===== config.mk =====
export PLATFORM = asap7
export DESIGN_NAME = booking_request_dispatcher_flat
export DESIGN_NICKNAME = d
export VERILOG_FILES = /design/src/rtl/booking_request_dispatcher_pkg.sv /design/src/rtl/booking_request_dispatcher_if.sv /design/src/rtl/booking_req_fifo.sv /design/src/rtl/booking_request_dispatcher.sv /design/src/flat_wrapper.sv
export SDC_FILE = /design/constraint.sdc
export NUM_CORES = 1
export LEC_CHECK = 0
export BUFFER_PORTS_ARGS = -buffer_cell BUFx2_ASAP7_75t_R
export CORE_MARGIN = 2.5
export CORE_UTILIZATION = 30
export CORNER = WC
export CTS_CLUSTER_SIZE = 20
export DETAILED_ROUTE_END_ITERATION = 10
export PLACE_DENSITY = 0.58
export SLEW_MARGIN = 10
export SYNTH_ARGS = -nofsm -noshare
export SYNTH_HDL_FRONTEND = slang
export SYNTH_SLANG_ARGS = --single-unit

===== constraint.sdc =====
# times in ps, capacitances in fF
create_clock -name clk -period 953 [get_ports clk]
set_input_delay 0 -clock clk [delete_from_list [all_inputs] [get_ports clk]]
set_output_delay 0 -clock clk [all_outputs]
set_load 1 [all_outputs]

===== src/rtl/booking_request_dispatcher_pkg.sv =====
// Shared types and constants for the booking request dispatcher: field widths,
// the queued request record, the dispatch state enum and the request legality check.
package rtv_booking_pkg;

  localparam int TRAIN_W    = 1;
  localparam int STN_W      = 3;
  localparam int TKT_W      = 4;
  localparam int CNT_W      = 4;
  localparam int FARE_W     = 10;
  localparam int FIFO_CNT_W = 3;

  localparam logic [1:0] HEAL_FULL = 2'b11;

  typedef enum logic [1:0] {
    ST_IDLE,
    ST_ISSUE,
    ST_WAIT,
    ST_REPORT
  } disp_state_e;

  typedef struct packed {
    logic               term;
    logic [TRAIN_W-1:0] train;
    logic [STN_W-1:0]   src;
    logic [STN_W-1:0]   dest;
    logic [TKT_W-1:0]   tickets;
  } req_t;

  localparam int REQ_W = $bits(req_t);

  // Limits arrive one bit wider than the fields so every compare stays unsigned and width-matched.
  function automatic logic req_legal(input req_t r, input logic [STN_W:0] n_stn,
                                     input logic [TKT_W:0] max_tkt);
    return (r.src < r.dest) && ({1'b0, r.dest} < n_stn) &&
           (r.tickets != '0) && ({1'b0, r.tickets} <= max_tkt);
  endfunction

endpackage


===== src/rtl/booking_request_dispatcher_if.sv =====
// Bundle of counter request, wrapper and response signals around the dispatcher.
// The slave modport is the dispatcher side; master is the surrounding environment.
interface booking_request_dispatcher_if;
  import rtv_booking_pkg::*;

  logic                  t0_valid, t0_ready, t0_reject;
  logic [TRAIN_W-1:0]    t0_train;
  logic [STN_W-1:0]      t0_src, t0_dest;
  logic [TKT_W-1:0]      t0_tickets;
  logic                  t1_valid, t1_ready, t1_reject;
  logic [TRAIN_W-1:0]    t1_train;
  logic [STN_W-1:0]      t1_src, t1_dest;
  logic [TKT_W-1:0]      t1_tickets;

  logic                  book_req;
  logic [TRAIN_W-1:0]    train_id;
  logic [STN_W-1:0]      src, dest;
  logic [TKT_W-1:0]      num_tickets;

  logic                  success;
  logic [CNT_W-1:0]      booked_count;
  logic [FARE_W-1:0]     fare;
  logic                  heal_trigger;
  logic [1:0]            heal_mode;

  logic                  resp_valid, resp_ready, resp_term, resp_success;
  logic [CNT_W-1:0]      resp_count;
  logic [FARE_W-1:0]     resp_fare;

  logic [FIFO_CNT_W-1:0] fifo_count;
  logic                  busy;

  modport master (
    output t0_valid, t0_train, t0_src, t0_dest, t0_tickets,
    output t1_valid, t1_train, t1_src, t1_dest, t1_tickets,
    input  t0_ready, t0_reject, t1_ready, t1_reject,
    input  book_req, train_id, src, dest, num_tickets,
    output success, booked_count, fare, heal_trigger, heal_mode,
    input  resp_valid, resp_term, resp_success, resp_count, resp_fare,
    output resp_ready,
    input  fifo_count, busy
  );

  modport slave (
    input  t0_valid, t0_train, t0_src, t0_dest, t0_tickets,
    input  t1_valid, t1_train, t1_src, t1_dest, t1_tickets,
    output t0_ready, t0_reject, t1_ready, t1_reject,
    output book_req, train_id, src, dest, num_tickets,
    input  success, booked_count, fare, heal_trigger, heal_mode,
    output resp_valid, resp_term, resp_success, resp_count, resp_fare,
    input  resp_ready,
    output fifo_count, busy
  );

endinterface


===== src/rtl/booking_req_fifo.sv =====
// Synchronous FIFO with occupancy count; head is visible combinationally on o_rdat.
// Push when full and pop when empty are ignored; push and pop may coincide.
module booking_req_fifo #(
  parameter int WIDTH = 12,
  parameter int DEPTH = 4
) (
  input  logic                           clk,
  input  logic                           rst_n,
  input  logic                           i_push,
  input  logic [WIDTH-1:0]               i_wdat,
  input  logic                           i_pop,
  output logic [WIDTH-1:0]               o_rdat,
  output logic [$clog2(DEPTH+1)-1:0]     o_count,
  output logic                           o_full,
  output logic                           o_empty
);
  localparam int AW = $clog2(DEPTH);
  localparam int CW = $clog2(DEPTH + 1);

  logic [WIDTH-1:0] r_mem [DEPTH];
  logic [AW-1:0]    r_wr_ptr, r_rd_ptr;
  logic [CW-1:0]    r_count;
  logic             w_push, w_pop;

  assign o_empty = (r_count == '0);
  assign o_full  = (r_count == CW'(DEPTH));
  assign o_count = r_count;
  assign o_rdat  = r_mem[r_rd_ptr];
  assign w_push  = i_push && !o_full;
  assign w_pop   = i_pop && !o_empty;

  always_ff @(posedge clk) begin
    if (w_push) r_mem[r_wr_ptr] <= i_wdat;
  end

  // Pointers wrap naturally because DEPTH is a power of two.
  always_ff @(posedge clk or negedge rst_n) begin
    if (!rst_n) begin
      r_wr_ptr <= '0;
      r_rd_ptr <= '0;
      r_count  <= '0;
    end else begin
      if (w_push) r_wr_ptr <= r_wr_ptr + 1'b1;
      if (w_pop)  r_rd_ptr <= r_rd_ptr + 1'b1;
      case ({w_push, w_pop})
        2'b10:   r_count <= r_count + 1'b1;
        2'b01:   r_count <= r_count - 1'b1;
        default: r_count <= r_count;
      endcase
    end
  end

endmodule


===== src/rtl/booking_request_dispatcher.sv =====
// Two-counter round-robin front end: validates requests, queues them and issues
// one booking at a time to the wrapper, returning the captured result to the requester.
module booking_request_dispatcher
  import rtv_booking_pkg::*;
#(
  parameter int unsigned NUM_STATIONS = 5,
  parameter int unsigned MAX_TICKETS  = 8,
  parameter int unsigned FIFO_DEPTH   = 4,
  parameter int unsigned RESULT_LAT   = 2
) (
  input logic                         clk,
  input logic                         rst_n,
  booking_request_dispatcher_if.slave bus
);
  localparam int unsigned FCW = $clog2(FIFO_DEPTH + 1);
  localparam int unsigned WCW = (RESULT_LAT > 1) ? $clog2(RESULT_LAT) : 1;
  localparam logic [STN_W:0]   LP_NSTN      = (STN_W + 1)'(NUM_STATIONS);
  localparam logic [TKT_W:0]   LP_MAXT      = (TKT_W + 1)'(MAX_TICKETS);
  localparam logic [WCW-1:0]   LP_WAIT_LAST = WCW'(RESULT_LAT - 1);

  req_t              w_req0, w_req1, w_req_sel, r_op;
  logic [REQ_W-1:0]  w_head_dat;
  logic [FCW-1:0]    w_count;
  logic              w_gnt0, w_gnt1, w_acc0, w_acc1, w_push, w_pop, w_capture;
  logic              w_full, w_empty, w_heal_full;
  logic              r_rr_ptr, r_t0_reject, r_t1_reject;
  logic [WCW-1:0]    r_wait_cnt;
  disp_state_e       r_state, w_state_nxt;
  logic              r_resp_term, r_resp_success;
  logic [CNT_W-1:0]  r_resp_count;
  logic [FARE_W-1:0] r_resp_fare;

  assign w_req0 = {1'b0, bus.t0_train, bus.t0_src, bus.t0_dest, bus.t0_tickets};
  assign w_req1 = {1'b1, bus.t1_train, bus.t1_src, bus.t1_dest, bus.t1_tickets};

  // The pointer picks the winner only under contention; a lone requester is always granted.
  assign w_gnt0     = bus.t0_valid && (!r_rr_ptr || !bus.t1_valid);
  assign w_gnt1     = bus.t1_valid && (r_rr_ptr || !bus.t0_valid);
  assign w_acc0     = w_gnt0 && !w_full;
  assign w_acc1     = w_gnt1 && !w_full;
  assign w_req_sel  = w_acc1 ? w_req1 : w_req0;
  assign w_push     = (w_acc0 || w_acc1) && req_legal(w_req_sel, LP_NSTN, LP_MAXT);
  assign w_heal_full = bus.heal_trigger && (bus.heal_mode == HEAL_FULL);

  booking_req_fifo #(.WIDTH(REQ_W), .DEPTH(FIFO_DEPTH)) u_fifo (
    .clk     (clk),
    .rst_n   (rst_n),
    .i_push  (w_push),
    .i_wdat  (w_req_sel),
    .i_pop   (w_pop),
    .o_rdat  (w_head_dat),
    .o_count (w_count),
    .o_full  (w_full),
    .o_empty (w_empty)
  );

  always_ff @(posedge clk or negedge rst_n) begin
    if (!rst_n) begin
      r_rr_ptr    <= 1'b0;
      r_t0_reject <= 1'b0;
      r_t1_reject <= 1'b0;
    end else begin
      if (w_acc0)      r_rr_ptr <= 1'b1;
      else if (w_acc1) r_rr_ptr <= 1'b0;
      r_t0_reject <= w_acc0 && !req_legal(w_req0, LP_NSTN, LP_MAXT);
      r_t1_reject <= w_acc1 && !req_legal(w_req1, LP_NSTN, LP_MAXT);
    end
  end

  always_ff @(posedge clk or negedge rst_n) begin
    if (!rst_n) r_state <= ST_IDLE;
    else        r_state <= w_state_nxt;
  end

  always_comb begin
    w_state_nxt = r_state;
    w_pop       = 1'b0;
    w_capture   = 1'b0;
    case (r_state)
      ST_IDLE: begin
        if (!w_empty && !w_heal_full) begin
          w_pop       = 1'b1;
          w_state_nxt = ST_ISSUE;
        end
      end
      ST_ISSUE: w_state_nxt = ST_WAIT;
      ST_WAIT: begin
        if (r_wait_cnt == LP_WAIT_LAST) begin
          w_capture   = 1'b1;
          w_state_nxt = ST_REPORT;
        end
      end
      ST_REPORT: if (bus.resp_ready) w_state_nxt = ST_IDLE;
      default:   w_state_nxt = ST_IDLE;
    endcase
  end

  // Operands load on the pop edge and are left untouched until the next pop.
  always_ff @(posedge clk or negedge rst_n) begin
    if (!rst_n) begin
      r_op           <= '0;
      r_wait_cnt     <= '0;
      r_resp_term    <= 1'b0;
      r_resp_success <= 1'b0;
      r_resp_count   <= '0;
      r_resp_fare    <= '0;
    end else begin
      if (w_pop) r_op <= req_t'(w_head_dat);
      if (r_state == ST_ISSUE)     r_wait_cnt <= '0;
      else if (r_state == ST_WAIT) r_wait_cnt <= r_wait_cnt + 1'b1;
      if (w_capture) begin
        r_resp_term    <= r_op.term;
        r_resp_success <= bus.success;
        r_resp_count   <= bus.booked_count;
        r_resp_fare    <= bus.fare;
      end
    end
  end

  assign bus.t0_ready     = w_acc0;
  assign bus.t1_ready     = w_acc1;
  assign bus.t0_reject    = r_t0_reject;
  assign bus.t1_reject    = r_t1_reject;
  assign bus.book_req     = (r_state == ST_ISSUE);
  assign bus.train_id     = r_op.train;
  assign bus.src          = r_op.src;
  assign bus.dest         = r_op.dest;
  assign bus.num_tickets  = r_op.tickets;
  assign bus.resp_valid   = (r_state == ST_REPORT);
  assign bus.resp_term    = r_resp_term;
  assign bus.resp_success = r_resp_success;
  assign bus.resp_count   = r_resp_count;
  assign bus.resp_fare    = r_resp_fare;
  assign bus.fifo_count   = FIFO_CNT_W'(w_count);
  assign bus.busy         = (r_state != ST_IDLE);

endmodule


===== src/flat_wrapper.sv =====
// flat-port wrapper written by rule: the top's interface ports become plain ports
module booking_request_dispatcher_flat import rtv_booking_pkg::*;
#(
  parameter int unsigned NUM_STATIONS = 5,
  parameter int unsigned MAX_TICKETS  = 8,
  parameter int unsigned FIFO_DEPTH   = 4,
  parameter int unsigned RESULT_LAT   = 2
)
  (clk, rst_n, bus_t0_valid, bus_t0_train, bus_t0_src, bus_t0_dest, bus_t0_tickets, bus_t1_valid, bus_t1_train, bus_t1_src, bus_t1_dest, bus_t1_tickets, bus_t0_ready, bus_t0_reject, bus_t1_ready, bus_t1_reject, bus_book_req, bus_train_id, bus_src, bus_dest, bus_num_tickets, bus_success, bus_booked_count, bus_fare, bus_heal_trigger, bus_heal_mode, bus_resp_valid, bus_resp_term, bus_resp_success, bus_resp_count, bus_resp_fare, bus_resp_ready, bus_fifo_count, bus_busy);
  booking_request_dispatcher_if bus_i ();
  input logic clk;
  input logic rst_n;
  input wire logic [$bits(bus_i.t0_valid)-1:0] bus_t0_valid;
  input wire logic [$bits(bus_i.t0_train)-1:0] bus_t0_train;
  input wire logic [$bits(bus_i.t0_src)-1:0] bus_t0_src;
  input wire logic [$bits(bus_i.t0_dest)-1:0] bus_t0_dest;
  input wire logic [$bits(bus_i.t0_tickets)-1:0] bus_t0_tickets;
  input wire logic [$bits(bus_i.t1_valid)-1:0] bus_t1_valid;
  input wire logic [$bits(bus_i.t1_train)-1:0] bus_t1_train;
  input wire logic [$bits(bus_i.t1_src)-1:0] bus_t1_src;
  input wire logic [$bits(bus_i.t1_dest)-1:0] bus_t1_dest;
  input wire logic [$bits(bus_i.t1_tickets)-1:0] bus_t1_tickets;
  output wire logic [$bits(bus_i.t0_ready)-1:0] bus_t0_ready;
  output wire logic [$bits(bus_i.t0_reject)-1:0] bus_t0_reject;
  output wire logic [$bits(bus_i.t1_ready)-1:0] bus_t1_ready;
  output wire logic [$bits(bus_i.t1_reject)-1:0] bus_t1_reject;
  output wire logic [$bits(bus_i.book_req)-1:0] bus_book_req;
  output wire logic [$bits(bus_i.train_id)-1:0] bus_train_id;
  output wire logic [$bits(bus_i.src)-1:0] bus_src;
  output wire logic [$bits(bus_i.dest)-1:0] bus_dest;
  output wire logic [$bits(bus_i.num_tickets)-1:0] bus_num_tickets;
  input wire logic [$bits(bus_i.success)-1:0] bus_success;
  input wire logic [$bits(bus_i.booked_count)-1:0] bus_booked_count;
  input wire logic [$bits(bus_i.fare)-1:0] bus_fare;
  input wire logic [$bits(bus_i.heal_trigger)-1:0] bus_heal_trigger;
  input wire logic [$bits(bus_i.heal_mode)-1:0] bus_heal_mode;
  output wire logic [$bits(bus_i.resp_valid)-1:0] bus_resp_valid;
  output wire logic [$bits(bus_i.resp_term)-1:0] bus_resp_term;
  output wire logic [$bits(bus_i.resp_success)-1:0] bus_resp_success;
  output wire logic [$bits(bus_i.resp_count)-1:0] bus_resp_count;
  output wire logic [$bits(bus_i.resp_fare)-1:0] bus_resp_fare;
  input wire logic [$bits(bus_i.resp_ready)-1:0] bus_resp_ready;
  output wire logic [$bits(bus_i.fifo_count)-1:0] bus_fifo_count;
  output wire logic [$bits(bus_i.busy)-1:0] bus_busy;
  assign bus_i.t0_valid = bus_t0_valid;
  assign bus_i.t0_train = bus_t0_train;
  assign bus_i.t0_src = bus_t0_src;
  assign bus_i.t0_dest = bus_t0_dest;
  assign bus_i.t0_tickets = bus_t0_tickets;
  assign bus_i.t1_valid = bus_t1_valid;
  assign bus_i.t1_train = bus_t1_train;
  assign bus_i.t1_src = bus_t1_src;
  assign bus_i.t1_dest = bus_t1_dest;
  assign bus_i.t1_tickets = bus_t1_tickets;
  assign bus_t0_ready = bus_i.t0_ready;
  assign bus_t0_reject = bus_i.t0_reject;
  assign bus_t1_ready = bus_i.t1_ready;
  assign bus_t1_reject = bus_i.t1_reject;
  assign bus_book_req = bus_i.book_req;
  assign bus_train_id = bus_i.train_id;
  assign bus_src = bus_i.src;
  assign bus_dest = bus_i.dest;
  assign bus_num_tickets = bus_i.num_tickets;
  assign bus_i.success = bus_success;
  assign bus_i.booked_count = bus_booked_count;
  assign bus_i.fare = bus_fare;
  assign bus_i.heal_trigger = bus_heal_trigger;
  assign bus_i.heal_mode = bus_heal_mode;
  assign bus_resp_valid = bus_i.resp_valid;
  assign bus_resp_term = bus_i.resp_term;
  assign bus_resp_success = bus_i.resp_success;
  assign bus_resp_count = bus_i.resp_count;
  assign bus_resp_fare = bus_i.resp_fare;
  assign bus_i.resp_ready = bus_resp_ready;
  assign bus_fifo_count = bus_i.fifo_count;
  assign bus_busy = bus_i.busy;
  booking_request_dispatcher #(.NUM_STATIONS(NUM_STATIONS), .MAX_TICKETS(MAX_TICKETS), .FIFO_DEPTH(FIFO_DEPTH), .RESULT_LAT(RESULT_LAT)) u_core (.clk(clk), .rst_n(rst_n), .bus(bus_i));
endmodule

---- Word level (Yosys, flattened, before mapping) ----
Memories as Yosys holds them, arrays and structs flattened. A register that Yosys moved wholly into a read port is not among the register bits.
Index checks and enable logic that the tools add are counted.
storage, ports and cells
  logic and storage cells ................. 95
  bits of input ports ..................... 45
  memories ................................ 1
  output and inout port bits .............. 37
  register bits after elaboration ......... 29
  memory bits (writable) .................. 48
operators by class
  equal/unequal tests ..................... 10
  reductions and logical operators ........ 42
  mux-type cells .......................... 16
  $lt $le $gt $ge ......................... 9
  $add $sub $neg .......................... 5
memories
  name                 depth  bits a word  read ports  clocked after memory_dff  wr ports  RTL line                text
  u_core.u_fifo.r_mem  4      12           1           1                         1         booking_req_fifo.sv:20  logic [WIDTH-1:0] r_mem [DEPTH];
operator list
  kind                                                   number
  logical AND 1 bit                                      20
  <= comparator 4 bit, second input constant             3
  two-way mux 12 bit                                     1
  nonzero test 4 bit                                     3
  two-way mux 1 bit                                      10
  zero test 1 bit                                        9
  < comparator 3 bit                                     3
  < comparator 3 bit, second input constant              3
  equality test 2 bit, second input constant             4
  one-hot mux 2 bit (4 select lines)                     1
  nonzero test 2 bit                                     4
  two-way mux 2 bit                                      3
  inequality test 2 x 1 -> 1 bit, second input constant  3
  one-hot mux 3 bit (2 select lines)                     1
  adder 2 x 1 -> 2 bit, second input constant            2
  equality test 2 x 1 -> 1 bit, second input constant    2
  adder 3 x 1 -> 3 bit, second input constant            1
  equality test 3 bit, second input constant             1
  zero test 3 bit                                        1
  logical OR 1 bit                                       3
  AND reduction 3 bit                                    1
  subtractor 3 x 1 -> 3 bit, second input constant       1
  zero test 2 bit                                        1
  adder 1 bit, second input constant                     1

---- Longest topological paths before layout ----
Gate-level depths: netlist of the first run.
  depth after elaboration ................. 13
  mapped depth ............................ 14

---- By module ----
Synthesis of the first run repeated with hierarchy kept, for this count alone.
second synthesis, totals
  cell total of the unflattened synthesis .. 519
  area, all modules ....................... 67.345 um^2
modules (own cells, without submodules)
  module                      instances  cells an instance  sequential area each (um^2)  area an instance (um^2)
  booking_req_fifo            1          296                16.650                       38.637
  booking_request_dispatcher  1          223                12.889                       28.708

---- Worst setup path before layout of the first run ----
Ideal clock, no wire load.
  kind .................................... register to register
  start ................................... register u_core.u_fifo.r_count[0], in the netlist u_core.u_fifo.o_count[0]
  end ..................................... memory u_core.u_fifo.r_mem[1][6]
  clock period less this slack ............ 595.2 ps
  stages on the path, launching flop included .. 14
  arrival time ............................ 565.2 ps
  slack ................................... 357.8 ps
  cell sequence ........................... DFFASRHQNx1 AND2x2 AO221x1 BUFx6f INVx6 BUFx12f NOR2x1 OA22x2 OA21x2 OA211x2 BUFx6f BUFx2 AND3x1 AOI21x1
between the ends
  word-level cells in the longest chain between the ends .. 12
  elaborated cells between the ends (all ways) .. 17
RTL lines
  item                                     RTL line                              text
  start: declaration                       booking_req_fifo.sv:22                logic [CW-1:0] r_count;
  start signal: assignment                 booking_req_fifo.sv:46                2'b10: r_count <= r_count + 1'b1;
  start signal: assignment                 booking_req_fifo.sv:47                2'b01: r_count <= r_count - 1'b1;
  start signal: assignment                 booking_req_fifo.sv:48                default: r_count <= r_count;
  equality test 3 bit (*)                  booking_req_fifo.sv:26                assign o_full = (r_count == CW'(DEPTH));
  zero test 1 bit (*)                      booking_request_dispatcher.sv:40      assign w_acc1 = w_gnt1 && !w_full;
  logical AND 1 bit (*)                    booking_request_dispatcher.sv:40
  net bus_t1_ready                         flat_wrapper.sv:25                    output wire logic [$bits(bus_i.t1_ready)-1:0] bus_t1_ready;
  two-way mux 12 bit                       booking_request_dispatcher.sv:41      assign w_req_sel = w_acc1 ? w_req1 : w_req0;
  < comparator 3 bit                       booking_request_dispatcher_pkg.sv:34  return (r.src < r.dest) && ({1'b0, r.dest} < n_stn) &&
  logical AND 1 bit (2 in a row)           booking_request_dispatcher_pkg.sv:34
  logical AND 1 bit                        booking_request_dispatcher_pkg.sv:35  (r.tickets != '0) && ({1'b0, r.tickets} <= max_tkt);
  logical AND 1 bit                        booking_request_dispatcher.sv:42      assign w_push = (w_acc0 || w_acc1) && req_legal(w_req_sel, LP_NSTN, LP_MAXT);
  logical AND 1 bit                        booking_req_fifo.sv:29                assign w_push = i_push && !o_full;
  two-way mux 1 bit                        booking_req_fifo.sv:33                if (w_push) r_mem[r_wr_ptr] <= i_wdat;
  two-way mux 1 bit (implied by the code)  booking_req_fifo.sv:33
  end: declaration                         booking_req_fifo.sv:20
Mark *: on every way through the listed nets, which the timed path passes. The rest lies on a longest branch.

---- Worst setup path after layout of the first run ----
  start ................................... register u_core.u_fifo.r_count[0], in the netlist u_core.u_fifo.o_count[0]
  end ..................................... register u_core.u_fifo.r_wr_ptr[1]
between the ends
  word-level cells in the longest chain between the ends .. 10
  elaborated cells between the ends (all ways) .. 15
RTL lines
  item                            RTL line                                                                                    text
  equality test 3 bit (*)         booking_req_fifo.sv:26
  zero test 1 bit (*)             booking_req_fifo.sv:29, booking_request_dispatcher.sv:39, booking_request_dispatcher.sv:40
  logical AND 1 bit               booking_request_dispatcher.sv:40
  two-way mux 12 bit              booking_request_dispatcher.sv:41
  < comparator 3 bit              booking_request_dispatcher_pkg.sv:34
  logical AND 1 bit (2 in a row)  booking_request_dispatcher_pkg.sv:34
  logical AND 1 bit               booking_request_dispatcher_pkg.sv:35
  logical AND 1 bit               booking_request_dispatcher.sv:42
  logical AND 1 bit (*)           booking_req_fifo.sv:29
  end signal: assignment          booking_req_fifo.sv:43                                                                      if (w_push) r_wr_ptr <= r_wr_ptr + 1'b1;
  end: declaration                booking_req_fifo.sv:21                                                                      logic [AW-1:0] r_wr_ptr, r_rd_ptr;
Mark *: on every way between the ends. The rest lies on a longest branch, timed or not.
A chain may end at the register's enable or synchronous reset.

==> flow_summary_export.csv, run 1 <==
group,metric,value,unit
layout,final-seq-area,29.5,µm²
setup_path,r2r_start,"u_core.u_fifo.o_count[0]",
cts,clock_latency,96,ps
setup_path,cpMaxStageDelayCell,"NAND2x1",
power_and_ir_drop,ir_drop,1510,µV
floorplan,ioPinCount,82,
power_and_ir_drop,p_per_area,5260,nW/µm²
synth,yosysWarnings,1,
layout,finalInstanceArea,81.2,µm²
global_route,track_usage,4.83,%
placed_design,place_inst,678,
setup_path,path_buf_inv,1,
power_and_ir_drop,p_total,0.427,mW
sta,clock_skew,6.03,ps
routing,wirelength,1.56,mm
sta,finalCriticalPeriod,843,ps
placed_design,pre_cts_slack,118,ps
sta,tightest_slew,213,ps
cts,cts_tree,"done",
routing,drtIter0Drc,140,
layout,layout-drive-gt1-share,37.4,%
routing,drt-wirelength-per-cell,2.04,µm
routing,drtPass1Iterations,3,
hold_path,hold_class,"in -> async",
sta,maxSlewHeadroom,33.5,%
cts,path_clk_slew,41,ps
synth,yosysSeqAreaShare,44.1,%
routing,viasPerCell,6.31,
setup_path,crit_family,"simple AND/OR/NAND/NOR gates",
floorplan,row_count,54,
cts,cts.sinks,89,
sta,period_share,88.5,%
cts,cts_buffers,9,
sta,setup_slack,110,ps
sta,rsz0062_at_grt,"false",
synth,ys_ff_latch,89,
sta,maxSlewViolCount,0,
global_route,grt_overflow_total,0,
power_and_ir_drop,p_leak,819,nW
power_and_ir_drop,clkPwrFrac,12.5,%
synth,avgSynthCellArea,0.139,µm²
setup_path,r2r_end,"u_core.u_fifo.r_wr_ptr[1]",
layout,fin_util,37.5,%
placed_design,gp_congestion,0.538,
setup_path,cp.required,1021,ps
layout,n_antenna_cell,0,
global_route,grt_pass1_wl,2.41,mm
floorplan,core_area,217,µm²
cts,ctsLongestPathBuffers,2,
layout,syn2layout_area_growth,21.3,%
setup_path,crit_path_frequent_cell,"AND2x2",
power_and_ir_drop,swShare,36.7,%
cts,ctsResizeCount,0,
floorplan,dieArea,398,µm²
power_and_ir_drop,p_sw,0.157,mW
setup_path,critPathArrivalTime,911,ps
layout,fill_cells,1032,
synth,synth_area,67.0,µm²
setup_path,cp-start-kind,"register",
power_and_ir_drop,intPower,0.270,mW
routing,routed.top_layer,"M5",
cts,post-cts-setup-buffer-count,0,
floorplan,die_h,19.9,µm
layout,final_cells,765,
synth,synthCells,483,
status,status,"complete, no violations",
power_and_ir_drop,pwr-share-seq,42.4,%
layout,nNetsFinal,697,
sta,setup_viol,0,
cts,htree_levels,3,
floorplan,initial_utilization,30.9,%
job,drv_cap,0,
setup_path,r2r_cells,9,
floorplan,die_w,19.9,µm
setup_path,cp_max_fo,29,
routing,postRouteAntennaNets,0,
routing,vias,4827,
placed_design,io_buffer_count,81,
routing,drc,0,
power_and_ir_drop,pwr-share-comb,45.2,%
cts,cts_root_buffer,"BUFx4",
synth,synth_cell_type_count,34,
sta,max_clock_freq,1190,MHz
routing,wirelength_m2,652,µm
placed_design,placed_area,74.2,µm²
global_route,grt_max_degree,30,
global_route,grt_pass1_vias,4447,
setup_path,path_cells,"AND2x2 -> AO221x1 -> BUFx3 -> OR3x1 -> AOI221x1 -> XOR2x2 -> OA211x2 -> NAND2x1 -> AND2x2",
cts,cts_hold_buf,70,
setup_path,crit_path_end_kind,"register",
setup_path,reg2reg_slack,110,ps
routing,wl_m3,695,µm
setup_path,slowest_delay,137,ps
routing,dr_wl_m4,155,µm
sta,fin_tns_setup,0,ps
sta,final_hold_viol_count,0,
placed_design,dpl.hpwl,1.19,mm
setup_path,path_class,"reg -> reg",
sta,timing.hold.ws,3.47,ps
layout,multiInputGateArea,31.0,µm²
-- cells by family after synthesis --
kind of cell	Yosys count	share of synthesized area, %
adders and majority gates	2	0.392
DFF	89	44.1
AOI/OAI and AO/OA	127	21.6
other	1	0.0653
xor gates and xnor gates	12	2.87
buffers and inverters	92	9.45
and+or+nand+nor	160	21.5
-- layout by cell type (no fill, tap or decap), drive strengths merged, types with 3 or more instances in the layout --
cell type,Yosys,layout
AOI21,63,63
DFFHQN,48,48
OAI21,6,6
AO22,3,3
BUF,40,171
AO21,27,27
NOR2,9,9
XNOR2,10,10
INV,52,55
AND2,38,38
TIEHI,1,41
AO221,10,10
AND4,9,9
OA21,11,11
AND3,60,60
DFFASRHQN,41,41
NAND2,30,30
OR3,11,11
-- sequential cells by signal, indices dropped and copies added, names as in the netlist, 2 cells and up --
register	cells
u_core.u_fifo.r_wr_ptr	2
u_core.bus.resp_fare	10
u_core.u_fifo.r_rd_ptr	2
u_core.u_fifo.o_count	3
u_core.r_state	2
u_core.u_fifo.r_mem	48
u_core.bus.num_tickets	4
u_core.bus.resp_count	4
u_core.bus.src	3
u_core.bus.dest	3
-- per-layer routing --
metal | track usage [%] | up-vias
M7 | 0 | -
M6 | 0 | 0
M5 | 1.79 | 0
M4 | 1.94 | 49
M3 | 8.83 | 246
M2 | 11.1 | 2624
M1 | - | 1908
-- worst max path at each step --
stage,start,depth (start not counted),to
2_1_floorplan,u_core.u_fifo.o_count[0],13,u_core.u_fifo.r_mem[1][6]
4_1_cts,u_core.u_fifo.o_count[1],10,u_core.u_fifo.r_mem[1][3]
3_5_place_dp,u_core.u_fifo.o_count[1],10,u_core.u_fifo.r_mem[1][2]
5_1_grt,u_core.u_fifo.o_count[1],10,u_core.u_fifo.r_mem[1][5]
6_report,u_core.u_fifo.o_count[0],9,u_core.u_fifo.r_wr_ptr[1]
3_3_place_gp,u_core.u_fifo.o_count[0],9,u_core.u_fifo.r_wr_ptr[1]
-- worst register-to-register path: cells and delay by family (launching register included) --
kind | cells | stage delay (ps)
buffers and inverters | 1 | 73
DFF | 1 | 129
xor gates and xnor gates | 1 | 49
and+or+nand+nor | 4 | 315
AOI/OAI and AO/OA | 3 | 248
-- power by group through the flow --
stage          sequential, mW  clock [mW]  combinational [mW]
2_1_floorplan           0.179           0               0.159
3_3_place_gp            0.184           0               0.184
3_5_place_dp            0.185           0               0.186
4_1_cts                 0.181      0.0537               0.195
5_1_grt                 0.184      0.0563               0.206
6_report                0.181      0.0532               0.193
-- cells in the mapped netlist, drive strengths merged --
cell,number,area (µm²)
OA211,2,0.233
MAJ,2,0.262
NAND2,30,2.74
NOR2,9,0.787
OR2,1,0.0875
OR3,11,0.962
AOI221,1,0.204
AND4,9,0.919
TIEHI,1,0.0437
AND2,38,3.32
AO221,10,1.46
AND3,60,5.25
OA22,1,0.146
BUF,40,3.97
DFFASRHQN,41,15.5
OA21,11,1.12
OAI22,1,0.146
AOI21,63,7.35
XOR2,2,0.321
NAND3,2,0.321
DFFHQN,48,14.0
XNOR2,10,1.60
INV,52,2.36
OAI21,6,0.700
AO21,27,2.36
AO32,1,0.117
AO211,1,0.233
AO22,3,0.394
-- cell type report --
class	instances	share of cell area [%]
tap	108	3.88
clock inverter	3	0.341
clock buffer	13	1.87
tie	41	2.21
sequential	89	36.4
multi-input combinational	301	38.2
timing repair buffer	158	14.2
inverter	52	2.91
Power figures use the tool's default switching activity.
==> inputs of run 2 (changes only) <==
--- a/config.mk
+++ b/config.mk
@@ -12,6 +12,7 @@
 export CTS_CLUSTER_SIZE = 20
 export DETAILED_ROUTE_END_ITERATION = 10
 export PLACE_DENSITY = 0.58
+export REMOVE_ABC_BUFFERS = 1
 export SLEW_MARGIN = 10
 export SYNTH_ARGS = -nofsm -noshare
 export SYNTH_HDL_FRONTEND = slang
==> flow_summary_export.csv, run 2 (synthesized netlist as in run 1, its figures left out) <==
group,metric,value,unit
power_and_ir_drop,ir_drop,1150,µV
setup_path,cp_max_fo,38,
setup_path,r2r_end,"u_core.u_fifo.r_mem[0][6]",
cts,cts_buffers,9,
floorplan,die_h,19.9,µm
sta,maxSlewHeadroom,29.8,%
setup_path,r2r_start,"u_core.u_fifo.o_count[0]",
placed_design,io_buffer_count,81,
setup_path,cp-start-kind,"register",
global_route,grt_overflow_total,0,
routing,postRouteAntennaNets,0,
routing,drtPass1Iterations,2,
floorplan,ioPinCount,82,
layout,finalInstanceArea,81.5,µm²
placed_design,gp_congestion,0.522,
layout,n_antenna_cell,0,
sta,finalCriticalPeriod,823,ps
job,drv_cap,0,
setup_path,cp.required,1024,ps
routing,wirelength,1.53,mm
cts,cts.sinks,89,
placed_design,dpl.hpwl,1.14,mm
floorplan,initial_utilization,30.9,%
layout,syn2layout_area_growth,21.7,%
routing,drtIter0Drc,107,
hold_path,holdPathStages,4,
routing,drc,0,
layout,layout-drive-gt1-share,37.4,%
setup_path,cpMaxStageDelayCell,"DFFASRHQNx1",
floorplan,dieArea,398,µm²
layout,nNetsFinal,695,
layout,layout_common_cells,"158 x BUFx2, 63 x AOI21x1, 60 x AND3x1",
setup_path,crit_family,"simple AND/OR/NAND/NOR gates",
sta,max_clock_freq,1220,MHz
cts,ctsLongestPathBuffers,2,
global_route,grt_pass1_vias,4427,
routing,drt-wirelength-per-cell,2.00,µm
layout,fin_util,37.6,%
layout,final_common_cell,"BUFx2",
sta,rsz0062_at_grt,"false",
hold_path,worstHoldStart,"bus_t0_tickets[3]",
routing,viasPerCell,6.23,
sta,fin_tns_setup,0,ps
floorplan,row_count,54,
global_route,grt_max_degree,39,
setup_path,reg2reg_slack,130,ps
setup_path,slowest_delay,129,ps
setup_path,path_class,"reg -> reg",
sta,tightest_slew,225,ps
sta,period_share,86.3,%
cts,cts_root_buffer,"BUFx4",
setup_path,path_buf_inv,2,
status,status,"complete, no violations",
placed_design,placed_area,74.2,µm²
cts,cts_hold_buf,70,
setup_path,crit_path_end_kind,"register",
cts,ctsResizeCount,0,
setup_path,r2r_cells,10,
power_and_ir_drop,p_per_area,5350,nW/µm²
cts,path_clk_slew,39,ps
sta,setup_viol,0,
layout,regMostFlops,"u_core.u_fifo.r_mem",
hold_path,hold_class,"in -> reg",
sta,final_hold_viol_count,0,
floorplan,core_area,217,µm²
sta,setup_slack,130,ps
sta,clock_skew,8.28,ps
global_route,grt_pass1_wl,2.36,mm
cts,cts_tree,"done",
sta,timing.hold.ws,2.85,ps
cts,clock_latency,97,ps
cts,htree_levels,3,
setup_path,critPathArrivalTime,894,ps
global_route,track_usage,4.70,%
hold_path,whs_endpoint,"u_core.u_fifo.r_mem[1][3]",
floorplan,die_w,19.9,µm
layout,largest_reg_flops,48,
routing,vias,4757,
power_and_ir_drop,p_leak,828,nW
cts,post-cts-setup-buffer-count,0,
setup_path,path_cells,"AND2x2 -> AO221x1 -> BUFx2 -> AND2x2 -> NOR2x1 -> AND3x1 -> OA211x2 -> BUFx2 -> NAND2x2 -> AOI21x1",
placed_design,pre_cts_slack,141,ps
setup_path,startpoint,"u_core.u_fifo.o_count[0]",
sta,maxSlewViolCount,0,
## run 2: changes by cell type in the layout (fill, tap and decap cells not counted)
| cell | delta |
|---|---|
| BUFx4 | +1 |
| INVx2 | +1 |
| BUFx3 | -1 |
| BUFx8 | -3 |
| BUFx24 | +2 |
| INVx1 | -1 |
| INVx5 | -2 |
| INVx4 | +2 |
| INVx3 | -1 |
## run 2: layer usage
| layer | share of wire, % | GRT usage, % | wire, µm |
|---|---|---|---|
| M7 | 0 | 0 | 0 |
| M5 | 2.9 | 1.58 | 44 |
| M3 | 44 | 8.65 | 679 |
| M2 | 44 | 10.8 | 667 |
| M6 | 0 | 0 | 0 |
| M4 | 9.0 | 2.01 | 137 |
## run 2: through the flow
step / cells / power [mW]
detailed placement: 677 / 0.370
CTS: 763 / 0.440
floorplan: 483 / 0.321
global placement: 677 / 0.368
finish: 763 / 0.436
global route: 763 / 0.455
## run 2: area by class of cell
cell class / count / area, µm²
clock buffer: 14 / 2.04
tap: 108 / 3.15
fill: 1029 / 135
clock inverter: 2 / 0.175
inverter: 52 / 2.38
multi-input combinational: 301 / 31.0
sequential: 89 / 29.5
tie: 41 / 1.79
timing repair buffer: 156 / 11.4
## run 2: worst reg2reg max path, delay by kind of cell, from the launching register on
family / cells / stage delay (ps)
flip-flops: 1 / 129
buffers and inverters: 2 / 208
AO/OA/AOI/OAI: 3 / 174
AND/OR/NAND/NOR: 5 / 289
## run 2: worst max path at each step
stage | endpoint | slack [ps] | cells past startpoint
detailed placement | u_core.u_fifo.r_mem[0][8] | 141 | 10
global route | u_core.u_fifo.r_mem[0][6] | 105 | 10
floorplan | u_core.u_fifo.r_wr_ptr[1] | 83 | 9
finish | u_core.u_fifo.r_mem[0][6] | 130 | 10
global placement | u_core.u_fifo.r_mem[0][11] | 159 | 10
CTS | u_core.u_fifo.r_mem[0][6] | 131 | 10
## run 2: power breakdown
group          switching (mW)  internal [mW]  total (mW)  leakage [nW]
combinational          0.0958         0.0933       0.190           531
clock                  0.0297         0.0336      0.0633          41.0
sequential             0.0307          0.152       0.183           256
total                   0.156          0.279       0.436           828
==> inputs of run 3 (changes only) <==
--- a/config.mk
+++ b/config.mk
@@ -7,11 +7,12 @@
 export LEC_CHECK = 0
 export BUFFER_PORTS_ARGS = -buffer_cell BUFx2_ASAP7_75t_R
 export CORE_MARGIN = 2.5
-export CORE_UTILIZATION = 30
+export CORE_UTILIZATION = 51
 export CORNER = WC
+export CTS_BUF_LIST = BUFx8_ASAP7_75t_R
 export CTS_CLUSTER_SIZE = 20
 export DETAILED_ROUTE_END_ITERATION = 10
-export PLACE_DENSITY = 0.58
+export PLACE_DENSITY = 0.83
 export REMOVE_ABC_BUFFERS = 1
 export SLEW_MARGIN = 10
 export SYNTH_ARGS = -nofsm -noshare
==> flow_summary_export.csv, run 3 (synthesized netlist as in run 1, its figures left out) <==
group,metric,value,unit
status,status,"complete, no violations",
floorplan,die_w,16.5,µm
placed_design,dpl.hpwl,1.06,mm
job,drv_cap,0,
power_and_ir_drop,p_leak,788,nW
routing,wirelength,1.37,mm
placed_design,place_inst,653,
floorplan,die_h,16.5,µm
setup_path,cpMaxStageDelayCell,"DFFASRHQNx1",
setup_path,path_buf_inv,2,
layout,n_antenna_cell,0,
power_and_ir_drop,ir_drop,1630,µV
global_route,track_usage,6.31,%
routing,drc,0,
sta,final_hold_viol_count,0,
routing,drtIter0Drc,156,
cts,cts_root_buffer,"BUFx8",
hold_path,hold_class,"in -> reg",
sta,max_clock_freq,1280,MHz
routing,drtPass1Iterations,3,
layout,regMostFlops,"u_core.u_fifo.r_mem",
sta,period_share,82.2,%
sta,maxSlewViolCount,0,
routing,postRouteAntennaNets,0,
setup_path,cp.required,1006,ps
setup_path,cp_max_fo,33,
layout,nNetsFinal,669,
power_and_ir_drop,p_per_area,5390,nW/µm²
sta,finalCriticalPeriod,783,ps
layout,layout-drive-gt1-share,34.3,%
sta,setup_viol,0,
cts,ctsLongestPathBuffers,2,
placed_design,gp_congestion,0.571,
cts,clock_latency,76,ps
floorplan,dieArea,271,µm²
setup_path,path_class,"reg -> reg",
cts,path_clk_slew,24,ps
floorplan,row_count,41,
placed_design,io_buffer_count,81,
setup_path,crit_path_frequent_cell,"AND2x2",
global_route,grt_max_degree,34,
sta,tightest_slew,208,ps
sta,clock_skew,4.40,ps
global_route,grt_overflow_total,0,
setup_path,crit_family,"simple AND/OR/NAND/NOR gates",
routing,vias,4669,
layout,largest_reg_flops,48,
cts,cts_tree,"done",
cts,cts_buffers,9,
cts,htree_levels,3,
setup_path,slowest_delay,124,ps
setup_path,critPathArrivalTime,836,ps
global_route,grt_pass1_wl,2.22,mm
layout,fill_cells,654,
floorplan,initial_utilization,53.1,%
global_route,grt_pass1_vias,4425,
layout,final_cells,711,
floorplan,core_area,126,µm²
layout,syn2layout_area_growth,17.6,%
cts,cts.sinks,89,
routing,drt-wirelength-per-cell,1.93,µm
sta,fin_tns_setup,0,ps
routing,viasPerCell,6.57,
sta,rsz0062_at_grt,"false",
setup_path,path_cells,"AND2x2 -> AO221x1 -> BUFx2 -> AND2x2 -> NOR2x1 -> AND3x1 -> OA211x2 -> BUFx3 -> NAND2x2 -> AOI21x1",
setup_path,crit_path_end_kind,"register",
sta,maxSlewHeadroom,35.0,%
layout,layout_common_cells,"129 x BUFx2, 63 x AOI21x1, 60 x AND3x1",
layout,final_common_cell,"BUFx2",
cts,ctsResizeCount,0,
floorplan,ioPinCount,82,
setup_path,cp-start-kind,"register",
## run 3: changes by cell type in the layout (fill, tap and decap cells not counted)
| cell | delta |
|---|---|
| INVx2 | +2 |
| INVx4 | -2 |
| BUFx8 | +10 |
| INVx3 | +1 |
| BUFx4 | -10 |
| INVx1 | +3 |
| BUFx24 | -2 |
| BUFx2 | -29 |
| BUFx3 | +1 |
## run 3: what timing repair did
action	in CTS	in global routing
setup buffers	0	0
hold buffers	42	0
endpoints found under the hold margin	38	0
## run 3: cell type report
class                   count  area [µm²]  share of cell area (%)
multi-input cells         301        31.0                    39.4
flip-flops and latches     89        29.5                    37.5
repair buffers            130        9.49                    12.1
well taps                  82        2.39                    3.04
inverters                  52        2.36                    3.00
tie cells                  41        1.79                    2.28
clock buffers              10        1.75                    2.22
clock inverters             6       0.335                   0.426
## run 3: layer usage
metal  vias to the layer above  GRT usage [%]  routed length [µm]
M1                        1852              -                   -
M2                        2512           13.9                 502
M3                         268           12.3                 657
M4                          37           3.29                 178
M5                           0           1.33                  32
M6                           0              0                   0
M7                           -              0                   0
## run 3: path summary, 6_finish.rpt
kind | start | endpoint | slack (ps) | depth (start not counted)
setup / recovery | u_core.u_fifo.o_count[0] | u_core.u_fifo.r_mem[0][2] | 170 | 10
hold / removal | bus_t0_train | u_core.u_fifo.r_mem[2][10] | 6 | 4
max in group asynchronous | rst_n | u_core.u_fifo.r_wr_ptr[0] | 892 | 4
hold reg to reg | u_core.u_fifo.r_mem[0][8] | u_core.u_fifo.r_mem[0][8] | 77 | 1
setup reg to reg | u_core.u_fifo.o_count[0] | u_core.u_fifo.r_mem[0][2] | 170 | 10
min in group asynchronous | rst_n | u_core.bus.resp_count[2] | 10 | 4
## run 3: worst reg2reg max path: cells and delay by family, from the launching register on
kind                   cells  stage delay, ps
and+or+nand+nor            5             273
AOI/OAI and AO/OA          3             183
DFF                        1             124
buffers and inverters      2             182
## run 3: report_power, final
group / internal (mW) / switching (mW) / total (mW)
Combinational: 0.0895 / 0.0955 / 0.185
Sequential: 0.153 / 0.0288 / 0.182
Clock: 0.0291 / 0.0279 / 0.0571
Total: 0.271 / 0.152 / 0.424
## run 3: per-stage QoR
step	util, %	instance area [µm²]	power [mW]	setup slack, ps	hold slack (ps)
after global placement	58.3	73.6	0.364	198	19.7
after global routing	62.4	78.7	0.442	148	7.49
after detailed placement	58.3	73.6	0.368	180	20.1
after CTS	62.4	78.7	0.427	178	6.17
final	62.4	78.7	0.424	170	6.03
after floorplan	-	64.7	0.321	83.1	-28.2
